==> config.mk <==
export PLATFORM = asap7
export DESIGN_NAME = sw_out_stage_flat
export DESIGN_NICKNAME = d
export VERILOG_FILES = /design/src/rtl/sw_out_stage_pkg.sv /design/src/rtl/sw_out_stage_if.sv /design/src/rtl/sw_out_stage_out_port_sel.sv /design/src/rtl/sw_out_stage.sv /design/src/flat_wrapper.sv
export SDC_FILE = /design/constraint.sdc
export NUM_CORES = 1
export LEC_CHECK = 0
export BUFFER_PORTS_ARGS = -buffer_cell BUFx2_ASAP7_75t_R
export CORE_MARGIN = 1.5
export CORE_UTILIZATION = 50
export CORNER = BC
export CTS_CLUSTER_DIAMETER = 50
export DETAILED_ROUTE_END_ITERATION = 10
export PLACE_DENSITY = 0.74
export SETUP_SLACK_MARGIN = 5.0
export SYNTH_ARGS = -nofsm -noshare
export SYNTH_HDL_FRONTEND = slang
export SYNTH_SLANG_ARGS = --single-unit
==> constraint.sdc <==
# times in ps, capacitances in fF
create_clock -name clk -period 924 [get_ports clk]
set_clock_uncertainty 20 [all_clocks]
set_input_delay 231 -clock clk [delete_from_list [all_inputs] [get_ports clk]]
set_output_delay 231 -clock clk [all_outputs]
set_load 3 [all_outputs]
==> src/rtl/sw_out_stage_pkg.sv <==
// Shared constants, error codes and helpers for the switch output stage.
package sw_out_stage_pkg;

  localparam int NUM_PORT = 4;

  // Allocation error codes, also reused by the router-level checker.
  typedef enum logic [1:0] {
    ERR_NONE      = 2'b00,
    ERR_COLLISION = 2'b01,
    ERR_UNICAST   = 2'b10,
    ERR_MC_ZERO   = 2'b11
  } errCode_e;

  // Number of set bits in a 4-bit port/channel vector (0..4).
  function automatic logic [2:0] popCount4(input logic [NUM_PORT-1:0] v);
    logic [2:0] n;
    n = '0;
    for (int i = 0; i < NUM_PORT; i++) n = n + {2'b00, v[i]};
    return n;
  endfunction

endpackage

==> src/rtl/sw_out_stage_if.sv <==
// Flit bus between the switch allocator and the output stage.
interface sw_out_stage_if
  import sw_out_stage_pkg::*;
#(
  parameter int FLIT_W = 64
);
  logic [NUM_PORT-1:0] valid_in;
  logic [NUM_PORT-1:0] mc_in;
  logic [FLIT_W-1:0]   flit_0, flit_1, flit_2, flit_3;
  logic [NUM_PORT-1:0] ppv_0, ppv_1, ppv_2, ppv_3;
  logic [NUM_PORT-1:0] allocPV_0, allocPV_1, allocPV_2, allocPV_3;
  logic [NUM_PORT-1:0] out_valid;
  logic [FLIT_W-1:0]   out_flit_0, out_flit_1, out_flit_2, out_flit_3;

  // Allocator / link side.
  modport master (
    output valid_in, mc_in, flit_0, flit_1, flit_2, flit_3,
           ppv_0, ppv_1, ppv_2, ppv_3,
           allocPV_0, allocPV_1, allocPV_2, allocPV_3,
    input  out_valid, out_flit_0, out_flit_1, out_flit_2, out_flit_3
  );

  // Output stage side.
  modport slave (
    input  valid_in, mc_in, flit_0, flit_1, flit_2, flit_3,
           ppv_0, ppv_1, ppv_2, ppv_3,
           allocPV_0, allocPV_1, allocPV_2, allocPV_3,
    output out_valid, out_flit_0, out_flit_1, out_flit_2, out_flit_3
  );
endinterface

==> src/rtl/sw_out_stage_out_port_sel.sv <==
// Per-output-port selector: picks the highest-priority (lowest rank)
// requesting flit and flags when more than one channel claims the port.
module out_port_sel
  import sw_out_stage_pkg::*;
#(
  parameter int FLIT_W = 64
) (
  input  logic [NUM_PORT-1:0] req,
  input  logic [FLIT_W-1:0]   flitIn [NUM_PORT],
  output logic [FLIT_W-1:0]   selFlit,
  output logic                selValid,
  output logic                collision
);

  // Priority mux (lowest rank wins) plus valid and collision flags.
  always_comb begin
    // NOTE: every combinational output gets a default first so no path leaves it unassigned (no latch).
    selFlit   = '0;
    selValid  = |req;
    collision = (popCount4(req) >= 3'd2);
    for (int c = NUM_PORT - 1; c >= 0; c--) begin
      if (req[c]) selFlit = flitIn[c];
    end
  end

endmodule

==> src/rtl/sw_out_stage.sv <==
// Switch output stage: steers ranked flits onto their granted output links,
// registers them, checks allocator results and keeps deflection statistics.
module sw_out_stage
  import sw_out_stage_pkg::*;
#(
  parameter int FLIT_W = 64,
  parameter int CNT_W  = 16
) (
  input  logic               clk,
  input  logic               reset,
  input  logic               clr_stats,
  sw_out_stage_if.slave      bus,
  output logic [CNT_W-1:0]   defl_cnt,
  output logic [CNT_W-1:0]   flit_cnt,
  output logic               err_sticky,
  output logic [1:0]         err_code
);

  logic [FLIT_W-1:0]   flitArr  [NUM_PORT];
  logic [NUM_PORT-1:0] allocArr [NUM_PORT];
  logic [NUM_PORT-1:0] ppvArr   [NUM_PORT];
  logic [NUM_PORT-1:0] reqVec   [NUM_PORT];
  logic [FLIT_W-1:0]   selFlit  [NUM_PORT];
  logic [NUM_PORT-1:0] selValid;
  logic [NUM_PORT-1:0] collVec;
  logic [FLIT_W-1:0]   outFlitQ [NUM_PORT];
  logic [NUM_PORT-1:0] outValidQ;
  logic [2:0]          deflInc;
  logic                uniErr, mcErr, anyErr;
  errCode_e            errNext, errCodeQ;

  assign flitArr  = '{bus.flit_0, bus.flit_1, bus.flit_2, bus.flit_3};
  assign allocArr = '{bus.allocPV_0, bus.allocPV_1, bus.allocPV_2, bus.allocPV_3};
  assign ppvArr   = '{bus.ppv_0, bus.ppv_1, bus.ppv_2, bus.ppv_3};

  // Clamp an increment of 0..4 so the counter sticks at all-ones.
  function automatic logic [CNT_W-1:0] satAdd(input logic [CNT_W-1:0] a, input logic [2:0] b);
    logic [CNT_W:0] s;
    s = {1'b0, a} + {{(CNT_W - 2){1'b0}}, b};
    return s[CNT_W] ? '1 : s[CNT_W-1:0];
  endfunction

  // Transpose grants into per-output request vectors; invalid channels drop out.
  always_comb begin
    for (int p = 0; p < NUM_PORT; p++) begin
      reqVec[p] = '0;
      for (int c = 0; c < NUM_PORT; c++) reqVec[p][c] = bus.valid_in[c] & allocArr[c][p];
    end
  end

  for (genvar p = 0; p < NUM_PORT; p++) begin : g_port
    out_port_sel #(.FLIT_W(FLIT_W)) u_sel (
      .req       (reqVec[p]),
      .flitIn    (flitArr),
      .selFlit   (selFlit[p]),
      .selValid  (selValid[p]),
      .collision (collVec[p])
    );
  end

  // Per-channel grant checks, deflection count and prioritised error code.
  always_comb begin
    uniErr  = 1'b0;
    mcErr   = 1'b0;
    deflInc = '0;
    for (int c = 0; c < NUM_PORT; c++) begin
      if (bus.valid_in[c]) begin
        if (bus.mc_in[c]) begin
          if (allocArr[c] == '0) mcErr = 1'b1;
        end else if (popCount4(allocArr[c]) != 3'd1) begin
          uniErr = 1'b1;
        end
        if ((allocArr[c] != '0) && ((allocArr[c] & ppvArr[c]) == '0)) deflInc = deflInc + 3'd1;
      end
    end
    anyErr = (|collVec) | uniErr | mcErr;
    if (|collVec)   errNext = ERR_COLLISION;
    else if (uniErr) errNext = ERR_UNICAST;
    else if (mcErr)  errNext = ERR_MC_ZERO;
    else             errNext = ERR_NONE;
  end

  // Output link registers; an idle port keeps its last flit.
  always_ff @(posedge clk or posedge reset) begin
    if (reset) begin
      // NOTE: sequential state uses non-blocking assignments so every register samples pre-edge values.
      outValidQ <= '0;
      for (int p = 0; p < NUM_PORT; p++) outFlitQ[p] <= '0;
    end else begin
      outValidQ <= selValid;
      for (int p = 0; p < NUM_PORT; p++) begin
        if (selValid[p]) outFlitQ[p] <= selFlit[p];
      end
    end
  end

  // Statistics and first-error capture; clear beats same-cycle events.
  always_ff @(posedge clk or posedge reset) begin
    if (reset) begin
      defl_cnt   <= '0;
      flit_cnt   <= '0;
      err_sticky <= 1'b0;
      errCodeQ   <= ERR_NONE;
    end else if (clr_stats) begin
      defl_cnt   <= '0;
      flit_cnt   <= '0;
      err_sticky <= 1'b0;
      errCodeQ   <= ERR_NONE;
    end else begin
      defl_cnt <= satAdd(defl_cnt, deflInc);
      flit_cnt <= satAdd(flit_cnt, popCount4(bus.valid_in));
      if (anyErr && !err_sticky) begin
        err_sticky <= 1'b1;
        errCodeQ   <= errNext;
      end
    end
  end

  assign err_code       = errCodeQ;
  assign bus.out_valid  = outValidQ;
  assign bus.out_flit_0 = outFlitQ[0];
  assign bus.out_flit_1 = outFlitQ[1];
  assign bus.out_flit_2 = outFlitQ[2];
  assign bus.out_flit_3 = outFlitQ[3];

endmodule

==> src/flat_wrapper.sv <==
// flat-port wrapper written by rule: the top's interface ports become plain ports
module sw_out_stage_flat import sw_out_stage_pkg::*;
#(
  parameter int FLIT_W = 64,
  parameter int CNT_W  = 16
)
  (clk, reset, clr_stats, defl_cnt, flit_cnt, err_sticky, err_code, bus_valid_in, bus_mc_in, bus_flit_0, bus_flit_1, bus_flit_2, bus_flit_3, bus_ppv_0, bus_ppv_1, bus_ppv_2, bus_ppv_3, bus_allocPV_0, bus_allocPV_1, bus_allocPV_2, bus_allocPV_3, bus_out_valid, bus_out_flit_0, bus_out_flit_1, bus_out_flit_2, bus_out_flit_3);
  sw_out_stage_if #(.FLIT_W(FLIT_W)) bus_i ();
  input  logic clk;
  input  logic reset;
  input  logic clr_stats;
  output logic [CNT_W-1:0] defl_cnt;
  output logic [CNT_W-1:0] flit_cnt;
  output logic err_sticky;
  output logic [1:0] err_code;
  input wire logic [$bits(bus_i.valid_in)-1:0] bus_valid_in;
  input wire logic [$bits(bus_i.mc_in)-1:0] bus_mc_in;
  input wire logic [$bits(bus_i.flit_0)-1:0] bus_flit_0;
  input wire logic [$bits(bus_i.flit_1)-1:0] bus_flit_1;
  input wire logic [$bits(bus_i.flit_2)-1:0] bus_flit_2;
  input wire logic [$bits(bus_i.flit_3)-1:0] bus_flit_3;
  input wire logic [$bits(bus_i.ppv_0)-1:0] bus_ppv_0;
  input wire logic [$bits(bus_i.ppv_1)-1:0] bus_ppv_1;
  input wire logic [$bits(bus_i.ppv_2)-1:0] bus_ppv_2;
  input wire logic [$bits(bus_i.ppv_3)-1:0] bus_ppv_3;
  input wire logic [$bits(bus_i.allocPV_0)-1:0] bus_allocPV_0;
  input wire logic [$bits(bus_i.allocPV_1)-1:0] bus_allocPV_1;
  input wire logic [$bits(bus_i.allocPV_2)-1:0] bus_allocPV_2;
  input wire logic [$bits(bus_i.allocPV_3)-1:0] bus_allocPV_3;
  output wire logic [$bits(bus_i.out_valid)-1:0] bus_out_valid;
  output wire logic [$bits(bus_i.out_flit_0)-1:0] bus_out_flit_0;
  output wire logic [$bits(bus_i.out_flit_1)-1:0] bus_out_flit_1;
  output wire logic [$bits(bus_i.out_flit_2)-1:0] bus_out_flit_2;
  output wire logic [$bits(bus_i.out_flit_3)-1:0] bus_out_flit_3;
  assign bus_i.valid_in = bus_valid_in;
  assign bus_i.mc_in = bus_mc_in;
  assign bus_i.flit_0 = bus_flit_0;
  assign bus_i.flit_1 = bus_flit_1;
  assign bus_i.flit_2 = bus_flit_2;
  assign bus_i.flit_3 = bus_flit_3;
  assign bus_i.ppv_0 = bus_ppv_0;
  assign bus_i.ppv_1 = bus_ppv_1;
  assign bus_i.ppv_2 = bus_ppv_2;
  assign bus_i.ppv_3 = bus_ppv_3;
  assign bus_i.allocPV_0 = bus_allocPV_0;
  assign bus_i.allocPV_1 = bus_allocPV_1;
  assign bus_i.allocPV_2 = bus_allocPV_2;
  assign bus_i.allocPV_3 = bus_allocPV_3;
  assign bus_out_valid = bus_i.out_valid;
  assign bus_out_flit_0 = bus_i.out_flit_0;
  assign bus_out_flit_1 = bus_i.out_flit_1;
  assign bus_out_flit_2 = bus_i.out_flit_2;
  assign bus_out_flit_3 = bus_i.out_flit_3;
  sw_out_stage #(.FLIT_W(FLIT_W), .CNT_W(CNT_W)) u_core (.clk(clk), .reset(reset), .clr_stats(clr_stats), .bus(bus_i), .defl_cnt(defl_cnt), .flit_cnt(flit_cnt), .err_sticky(err_sticky), .err_code(err_code));
endmodule
---- After elaboration in Yosys (flattened, before gate mapping) ----
Index checks and enable logic that the tools add are counted.
storage, ports and cells
  flip-flop bits (word level) ............. 295
  input port bits ......................... 299
  word-level logic and storage cells ...... 154
cells by class
  add/sub/neg operators ................... 32
  magnitude comparators ................... 4
  equal/unequal tests ..................... 4
  muxes and demuxes ....................... 59
  bitwise operators ....................... 22
  reduce and logical (&&, ||, !) cells .... 24
operator list
  kind                                                  number
  two-way mux 64 bit                                    16
  two-way mux 16 bit                                    4
  adder 3 x 1 -> 3 bit                                  14
  adder 16 x 3 -> 17 bit                                2
  zero test 4 bit                                       8
  two-way mux 1 bit                                     27
  two-way mux 3 bit                                     7
  OR reduction 4 bit                                    5
  adder 1 x 1 -> 2 bit                                  9
  AND 1 bit                                             16
  AND 4 bit                                             4
  nonzero test 4 bit                                    4
  adder 2 x 1 -> 3 bit                                  4
  >= comparator 3 x 2 -> 1 bit (second input constant)  4
  != test 3 x 1 -> 1 bit (second input constant)        4
  two-way mux 2 bit                                     5
  adder 3 x 1 -> 3 bit (second input constant)          3
  logical AND 1 bit                                     5
  bitwise OR 1 bit                                      2
  nonzero test 2 bit                                    1
  zero test 1 bit                                       1

---- Longest topological paths before layout ----
Gate-level depths: netlist of the first run.
  word-level depth ........................ 21
  mapped depth ............................ 18
  depth with buffers taken out ............ 16

---- By module ----
A second synthesis of the first run with hierarchy kept.
second synthesis, totals
  cell total of the unflattened synthesis .. 2,874
  area total of the unflattened synthesis .. 354.338 µm²
modules (own cells, without submodules)
  module        times used  cells an instance  area an instance (µm²)  sequential area each (µm²)
  sw_out_stage  1           1,654              213.612                 111.829
  out_port_sel  4           305                35.182                  0.000

---- Least setup slack after synthesis of the first run ----
Ideal clock, no wire load.
  path kind ............................... input to register
  start point ............................. input bus_valid_in[1]
  end point ............................... register u_core.defl_cnt[6]
  setup time .............................. 15.4 ps
  data arrival time ....................... 621.3 ps
  required time ........................... 888.6 ps
  path slack .............................. 267.3 ps
  stages on the path ...................... 18
  path buffers ............................ 2
  cell sequence ........................... BUFx2 INVx1 AO21x1 AO221x1 INVx1 OA211x2 FAx1 INVx1 AND2x2 INVx1 FAx1 INVx1 OR4x1 NOR2x1 NOR3x2 BUFx3 OR4x1 NAND3x1
between the ends
  word-level cells in the longest chain between the ends .. 10
RTL lines
  item                        RTL line             RTL
  start: declaration          flat_wrapper.sv:16   input wire logic [$bits(bus_i.valid_in)-1:0] bus_valid_in;
  two-way mux 3 bit (*)       sw_out_stage.sv:67   if (bus.valid_in[c]) begin
  adder 3 x 1 -> 3 bit        sw_out_stage.sv:73   if ((allocArr[c] != '0) && ((allocArr[c] & ppvArr[c]) == '0)) deflInc = deflInc + 3'd1;
  two-way mux 3 bit           sw_out_stage.sv:73
  two-way mux 3 bit (*)       sw_out_stage.sv:67
  adder 3 x 1 -> 3 bit        sw_out_stage.sv:73
  two-way mux 3 bit           sw_out_stage.sv:73
  two-way mux 3 bit (*)       sw_out_stage.sv:67
  adder 16 x 3 -> 17 bit (*)  sw_out_stage.sv:39   s = {1'b0, a} + {{(CNT_W - 2){1'b0}}, b};
  two-way mux 16 bit (*)      sw_out_stage.sv:40   return s[CNT_W] ? '1 : s[CNT_W-1:0];
  two-way mux 16 bit (*)      sw_out_stage.sv:104  end else if (clr_stats) begin
  end signal: assignment      sw_out_stage.sv:110  defl_cnt <= satAdd(defl_cnt, deflInc);
  end: declaration            sw_out_stage.sv:13   output logic [CNT_W-1:0] defl_cnt,
Every way passes the cells marked *; elsewhere a longest branch is shown, timed or not.
A chain may end at the register's enable or synchronous reset.

---- Final worst setup path of the first run ----
  start point ............................. input bus_valid_in[0]
  end point ............................... register u_core.outFlitQ (netlist bit u_core.bus.out_flit_2[52])
between the ends
  word-level cells in the longest chain between the ends .. 2
  elaborated cells between the ends (all ways) .. 3
RTL lines
  item                                                             RTL line                                                          RTL
  AND 1 bit (*)                                                    sw_out_stage.sv:47                                                for (int c = 0; c < NUM_PORT; c++) reqVec[p][c] = bus.valid_in[c] & allocArr[c][p];
  OR reduction 4 bit / two-way mux 64 bit (equally long branches)  sw_out_stage_out_port_sel.sv:19, sw_out_stage_out_port_sel.sv:22
  end signal: indexed assignment                                   sw_out_stage.sv:92                                                if (selValid[p]) outFlitQ[p] <= selFlit[p];
  end: declaration                                                 sw_out_stage.sv:26                                                logic [FLIT_W-1:0] outFlitQ [NUM_PORT];
Marks and branches as above.

==> run_results.csv, run 1 <==
group,metric,value,unit
timing,worstMarginPinSlew,272.1,ps
setup_path,slowest_stage,"AND2x2",
cts,cts_buffers,18,
cts,htree_levels,1,
setup_path,timing.rr.start,"u_core.defl_cnt[1]$_DFF_PP0_",
setup_path,r2r_end,"u_core.defl_cnt[10]$_DFF_PP0_",
drt,vias,27830,
setup_path,path_cells,"BUFx2 -> BUFx3 -> AND2x2 -> OR3x1 -> NOR2x1 -> BUFx6f -> AO221x1",
timing,hold_viol_final,0,
setup_path,cp_num_cells,7,
synthesis,synth_cells,1923,
cts,clock-sinks,295,
setup_path,reg2regPathDepth,7,
placement,hpwl,6949,um
cts,hold_buffers,0,
synthesis,netlist_top_cells_count,"AO221x1 (506), INVx1 (323), DFFASRHQNx1 (295)",
synthesis,synth.distinct_cells,41,
timing,clock.fmax,1546,MHz
drt,drcViolationCount,0,
synthesis,yosysMostFrequentCell,"AO221x1",
placement,io_buffers,593,
drt,drt_iter0_markers,1624,
drt,drt_wl_total,11220,um
cts,cts_setup_buffers,0,
power_and_ir_drop,p_leak,140.1,nW
synthesis,synth_warnings,1,
cts,cts_buffer_depth,3,
placement,pre_cts_slack,225.5,ps
finish,layout-drive-gt1-share,37.50,%
setup_path,cp_data_required_time,955,ps
die,num_rows,87,
timing,post-route-period-util,70.02,%
timing,setup_viol,0,
cts,cts_root_buf,"BUFx8",
synthesis,syn_area,279.4,um^2
global_route,grt_pass1_wl,15440,um
synthesis,avgSynthCellArea,0.1453,um^2
cts,cts_tree,"done",
die,initial_core_util,50.41,%
drt,routed_via_density,9.871,
die,core-area,554.3,um^2
synthesis,async_flop_share,100.0,%
placement,place.gp.congestion,0.6095,
setup_path,worstSetupPathType,"input pin to flip-flop",
finish,fin_nets,2937,
timing,rsz0062_at_grt,"no",
drt,drt_first_pass_iters,5,
placement,placedCellCount,2787,
cts,post_cts_resized,0,
setup_path,crit_end,"u_core.bus.out_flit_2[52]$_DFFE_PP0P_",
synthesis,yosysTopAreaCell,"DFFASRHQNx1",
synthesis,yosys-top-cells-area,"DFFASRHQNx1 (40%), AO221x1 (26%), OA211x2 (8.1%), BUFx2 (5.5%), INVx1 (5.1%)",
die,die_area,709.6,um^2
finish,final_cells,2819,
global_route,grt_pass1_vias,23780,
timing,setup_ws,277.0,ps
global_route,grt_usage,17.87,%
drt,drtAntennaViolNets,0,
timing,slew_headroom,14.97,%
power_and_ir_drop,power_density,4285,nW/um^2
setup_path,cp_max_fo,66,
setup_path,cp-start-kind,"input pin",
finish,final_area,334.0,um^2
setup_path,arrival,678,ps
setup_path,rrSetupSlack,639,ps
die,die_w,26.64,um
global_route,grt_max_degree,99,
synthesis,seq_area_frac_synth,40.02,%
timing,final-max-slew-violation-count,0,
finish,diodes,0,
placement,place_area,326.5,um^2
die,io_pins,594,
cts,clkSlewWorstSetupHoldPaths,15,ps
setup_path,critPathCaptureType,"flip-flop",
power_and_ir_drop,peakVddDrop,1.521,mV
synthesis,synthFlopType,"DFFASRHQNx1",
die,die_h,26.64,um
global_route,overflow,0,
worst_hold_path,min_path_type,"flip-flop to flip-flop",
finish,fillerInstances,3019,
flow_run,maxCapViolCount,0,
setup_path,critPathBufInv,3,
synthesis,yosys.area.top_type_share,40.02,%
finish,syn_to_final_growth,19.53,%
synthesis,ys_ff_latch,295,
cts,insertion_delay,71,ps
drt,wl_per_cell,3.980,um
timing,tns,0,ps
setup_path,crit_family,"simple AND/OR/NAND/NOR gates",
setup_path,max_stage_delay,99,ps
run_status,outcome,"finished, final reports clean",
setup_path,critPathLaunch,"bus_valid_in[0]",
timing,min_period,647.0,ps
==> cells in the final DEF, fill, tap and decap left out, drive strengths merged, types with 2 or more instances in the layout <==
cell / count
AND3: 75
FA: 5
XNOR2: 21
AO221: 506
OR2: 9
OA31: 2
BUF: 637
AND2: 24
OAI21: 8
OR3: 25
NOR3: 2
NOR2: 14
AO21: 16
OR5: 4
OR4: 21
DFFASRHQN: 295
NAND3: 2
NAND2: 23
INV: 330
AOI22: 8
AND5: 4
XOR2: 2
AOI21: 19
TIEHI: 295
AND4: 8
OA21: 85
AO32: 4
OA211: 194
==> stage by stage <==
stage	power (mW)	hold slack, ps	util (%)
6_report	1.431	23.18	60.25
5_1_grt	1.460	23.98	60.25
4_1_cts	1.422	22.85	60.25
3_5_place_dp	1.033	21.98	58.91
3_3_place_gp	1.030	22.30	58.91
2_1_floorplan	0.8670	20.26	-
==> flip-flops by register name, summed over array words and instances (netlist names) <==
| register | count |
|---|---|
| u_core.bus.out_flit_3 | 64 |
| u_core.err_sticky | 1 |
| u_core.bus.out_valid | 4 |
| u_core.err_code | 2 |
| u_core.bus.out_flit_2 | 64 |
| u_core.bus.out_flit_0 | 64 |
| u_core.flit_cnt | 16 |
| u_core.defl_cnt | 16 |
| u_core.bus.out_flit_1 | 64 |
==> worst reg2reg max path, stage by stage (launching register included) <==
cell	delay (ps)
DFFASRHQNx1	51
FAx1	47
INVx1	11
OR4x1	29
NOR2x1	20
OR3x2	23
AND5x1	43
AO31x2	26
==> cell type report <==
class | count | area [um^2] | share of cell area, %
repair buffers | 612 | 45.07 | 13.49
well taps | 174 | 5.074 | 1.519
clock buffers | 25 | 6.721 | 2.012
multi-input cells | 1088 | 137.5 | 41.18
flip-flops and latches | 295 | 111.8 | 33.48
clock inverters | 7 | 0.7144 | 0.2139
tie cells | 295 | 12.90 | 3.863
inverters | 323 | 14.16 | 4.239
==> per-layer routing <==
metal / up-vias / wire, um / global-route usage, %
M7: - / 0 / 0.007908
M6: 0 / 15 / 0
M5: 21 / 705 / 5.684
M4: 705 / 2460 / 9.121
M3: 4145 / 5189 / 36.31
M2: 14330 / 2850 / 36.70
M1: 8621 / - / -
==> power breakdown <==
part / leakage [nW] / switching (mW) / internal (mW) / total (mW)
Sequential: 34.1 / 0.0240 / 0.471 / 0.495
Clock: 7.20 / 0.188 / 0.209 / 0.398
Combinational: 98.7 / 0.305 / 0.234 / 0.539
==> worst min-delay path by stage <==
stage                                   from                            end  cells after the start
2_1_floorplan  u_core.flit_cnt[15]$_DFF_PP0_  u_core.flit_cnt[15]$_DFF_PP0_                      1
3_3_place_gp   u_core.flit_cnt[15]$_DFF_PP0_  u_core.flit_cnt[15]$_DFF_PP0_                      1
3_5_place_dp   u_core.flit_cnt[15]$_DFF_PP0_  u_core.flit_cnt[15]$_DFF_PP0_                      1
4_1_cts        u_core.flit_cnt[15]$_DFF_PP0_  u_core.flit_cnt[15]$_DFF_PP0_                      1
5_1_grt        u_core.flit_cnt[15]$_DFF_PP0_  u_core.flit_cnt[15]$_DFF_PP0_                      1
6_report       u_core.flit_cnt[15]$_DFF_PP0_  u_core.flit_cnt[15]$_DFF_PP0_                      1
==> logic make-up (layout without fill, tap and decap cells) <==
| logic type | Yosys count | in the layout | synth area share [%] |
|---|---|---|---|
| AO/OA/AOI/OAI | 848 | 848 | 40.37 |
| buffers and inverters | 539 | 967 | 10.79 |
| flip-flops | 295 | 295 | 40.02 |
| AND/OR/NAND/NOR | 211 | 211 | 7.065 |
| XOR/XNOR | 23 | 23 | 1.325 |
| adder cells (fa/ha/maj) | 6 | 6 | 0.4122 |
| other | 1 | 295 | 0.01565 |
Note: power is estimated with default switching activity, not from simulation.
==> run 2: changes to the inputs <==
--- a/config.mk
+++ b/config.mk
@@ -7,11 +7,11 @@
 export LEC_CHECK = 0
 export BUFFER_PORTS_ARGS = -buffer_cell BUFx2_ASAP7_75t_R
 export CORE_MARGIN = 1.5
-export CORE_UTILIZATION = 50
+export CORE_UTILIZATION = 49
 export CORNER = BC
 export CTS_CLUSTER_DIAMETER = 50
 export DETAILED_ROUTE_END_ITERATION = 10
-export PLACE_DENSITY = 0.74
+export PLACE_DENSITY = 0.76
 export SETUP_SLACK_MARGIN = 5.0
 export SYNTH_ARGS = -nofsm -noshare
 export SYNTH_HDL_FRONTEND = slang
==> constraint.sdc (replaced) <==
# times in ps, capacitances in fF
create_clock -name clk -period 540 [get_ports clk]
set_clock_uncertainty 20 [all_clocks]
set_input_delay 135 -clock clk [delete_from_list [all_inputs] [get_ports clk]]
set_output_delay 135 -clock clk [all_outputs]
set_load 3 [all_outputs]
==> run 2 against run 1 <==
  * Via count increased by 1.6%
  * Combinational power rose by 72%
  * Sequential power grew 71%
  * Cell count rose by 1.2%
  * Count of clock-buffer cells in the layout down 3
  * Sequential share of layout area down 0.34 points
  * Setup slack got worse by 210 ps
  * Worst hold slack worse by 0.81 ps
  * Clock power is 60% higher
==> run_results.csv, run 2 (same netlist as run 1, synthesis figures left out) <==
group,metric,value,unit
global_route,grt_pass1_vias,24230,
die,io_pins,594,
setup_path,cp_data_required_time,570,ps
finish,diodes,0,
drt,wl_m2,2723,um
die,die_area,722.5,um^2
drt,drt_wl_total,11290,um
cts,insertion_delay,69,ps
setup_path,max_stage_delay,71,ps
power_and_ir_drop,clkPwrFrac,26.4,%
drt,vias,28260,
worst_hold_path,min_path_type,"flip-flop to flip-flop",
die,initial_core_util,49.95,%
setup_path,reg2regPathDepth,8,
finish,layout-drive-gt1-share,38.43,%
timing,final-max-slew-violation-count,0,
timing,setup_viol,0,
drt,wl_m3,5089,um
cts,cts_buffer_depth,3,
finish,layout_commonest_cell,"BUFx2",
timing,slew_headroom,11.45,%
power_and_ir_drop,p_total,2.408,mW
worst_hold_path,hold_depth,1,
setup_path,crit_family,"simple AND/OR/NAND/NOR gates",
timing,clock.fmax,2108,MHz
power_and_ir_drop,p_int,1.530,mW
flow_run,maxCapViolCount,0,
power_and_ir_drop,p_sw_share,36.46,%
timing,min_period,474.4,ps
power_and_ir_drop,peakVddDrop,3.372,mV
finish,syn_to_final_growth,20.74,%
setup_path,critPathBufInv,3,
cts,hold_buffers,0,
power_and_ir_drop,p_comb_share,38.5,%
power_and_ir_drop,p_leak,142.8,nW
setup_path,critPathLaunch,"bus_valid_in[0]",
setup_path,worstSetupPathType,"input pin to flip-flop",
drt,routed.top_layer,"M6",
placement,hpwl,7168,um
die,core-area,559.4,um^2
setup_path,cp-start-kind,"input pin",
cts,clock-sinks,295,
timing,hold_viol_final,0,
cts,cts_tree,"done",
setup_path,arrival,505,ps
setup_path,path_cells,"BUFx2 -> BUFx6f -> INVx1 -> FAx1 -> XNOR2x1 -> OA22x2 -> OA21x2 -> OR4x1 -> OR3x2 -> AOI21x1",
finish,fin_nets,2975,
setup_path,critPathCaptureType,"flip-flop",
power_and_ir_drop,p_switching,0.8780,mW
setup_path,rrSetupSlack,269,ps
timing,post-route-period-util,87.85,%
setup_path,r2r_end,"u_core.defl_cnt[11]$_DFF_PP0_",
global_route,grt_usage,17.59,%
drt,drt_iter0_markers,1764,
power_and_ir_drop,power_density,7139,nW/um^2
finish,final_cell_mix,"BUFx2 (593), AO221x1 (506), INVx1 (320), DFFASRHQNx1 (295), TIEHIx1 (295)",
drt,drt_first_pass_iters,5,
setup_path,timing.rr.start,"u_core.defl_cnt[1]$_DFF_PP0_",
drt,drcViolationCount,0,
global_route,grt_pass1_wl,15650,um
power_and_ir_drop,seqPwrFrac,35.1,%
cts,htree_levels,1,
placement,io_buffers,593,
cts,cts_buffers,17,
drt,wl_per_cell,3.954,um
global_route,overflow,0,
global_route,grt_max_degree,82,
worst_hold_path,hold_start,"u_core.flit_cnt[15]$_DFF_PP0_",
placement,place.gp.congestion,0.6242,
timing,rsz0062_at_grt,"no",
drt,drtAntennaViolNets,0,
die,die_w,26.88,um
timing,worstMarginPinSlew,283.4,ps
setup_path,slowest_stage,"FAx1",
die,num_rows,87,
worst_hold_path,hold_end,"u_core.flit_cnt[15]$_DFF_PP0_",
timing,tns,0,ps
setup_path,cp_max_fo,76,
run_status,outcome,"finished, final reports clean",
drt,routed_via_density,9.901,
drt,wl_m4,2579,um
cts,post_cts_resized,0,
cts,cts_root_buf,"BUFx8",
cts,cts_setup_buffers,0,
die,die_h,26.88,um
cts,clkSlewWorstSetupHoldPaths,17,ps
==> run 2: area by class of cell <==
class,count,area (um^2)
Multi-Input combinational cell,1088,137.7
Inverter,323,14.24
Timing Repair Buffer,651,48.77
Clock buffer,22,6.065
Fill cell,2962,222.0
Sequential cell,295,111.8
Clock inverter,6,0.7873
Tap cell,174,5.074
Tie cell,295,12.90
==> run 2: per-stage QoR <==
stage | cells | util [%] | hold slack [ps] | setup WS [ps] | cell area, um^2
6_report | 2854 | 60.31 | 22.37 | 65.60 | 337.4
5_1_grt | 2854 | 60.31 | 23.72 | 63.19 | 337.4
4_1_cts | 2854 | 60.31 | 22.29 | 77.87 | 337.4
3_5_place_dp | 2826 | 59.08 | 22.07 | 11.00 | 330.5
3_3_place_gp | 2826 | 59.08 | 21.81 | 12.58 | 330.5
2_1_floorplan | 2217 | - | 20.26 | 5.649 | 292.7
==> run 2: how the worst max path moves through the flow <==
stage / depth (start not counted) / endpoint
floorplan: 18 / u_core.defl_cnt[6]$_DFF_PP0_
global placement: 17 / u_core.defl_cnt[1]$_DFF_PP0_
detailed placement: 17 / u_core.defl_cnt[1]$_DFF_PP0_
CTS: 18 / u_core.defl_cnt[11]$_DFF_PP0_
global route: 18 / u_core.defl_cnt[11]$_DFF_PP0_
finish: 10 / u_core.flit_cnt[11]$_DFF_PP0_
==> run 2: power by group through the flow <==
stage	Clock, mW	Combinational (mW)	Sequential (mW)
2_1_floorplan	0	0.612	0.863
4_1_cts	0.630	0.913	0.847
6_report	0.635	0.927	0.846
3_3_place_gp	0	0.906	0.860
3_5_place_dp	0	0.911	0.861
5_1_grt	0.651	0.951	0.850
==> run 2: worst reg2reg max path: stages (launching register included) <==
cell and delay [ps]:
DFFASRHQNx1 50, FAx1 44, INVx1 10, OR4x1 29
NOR2x1 18, NOR3x2 23, BUFx3 22, OA211x2 23
OR3x1 22
==> run 2: layer usage <==
| layer | up-vias | track usage, % |
|---|---|---|
| M5 | 42 | 6.613 |
| M7 | - | 0.06914 |
| M2 | 14210 | 36.11 |
| M4 | 921 | 8.696 |
| M3 | 4393 | 35.01 |
| M1 | 8694 | - |
| M6 | 0 | 0.1271 |
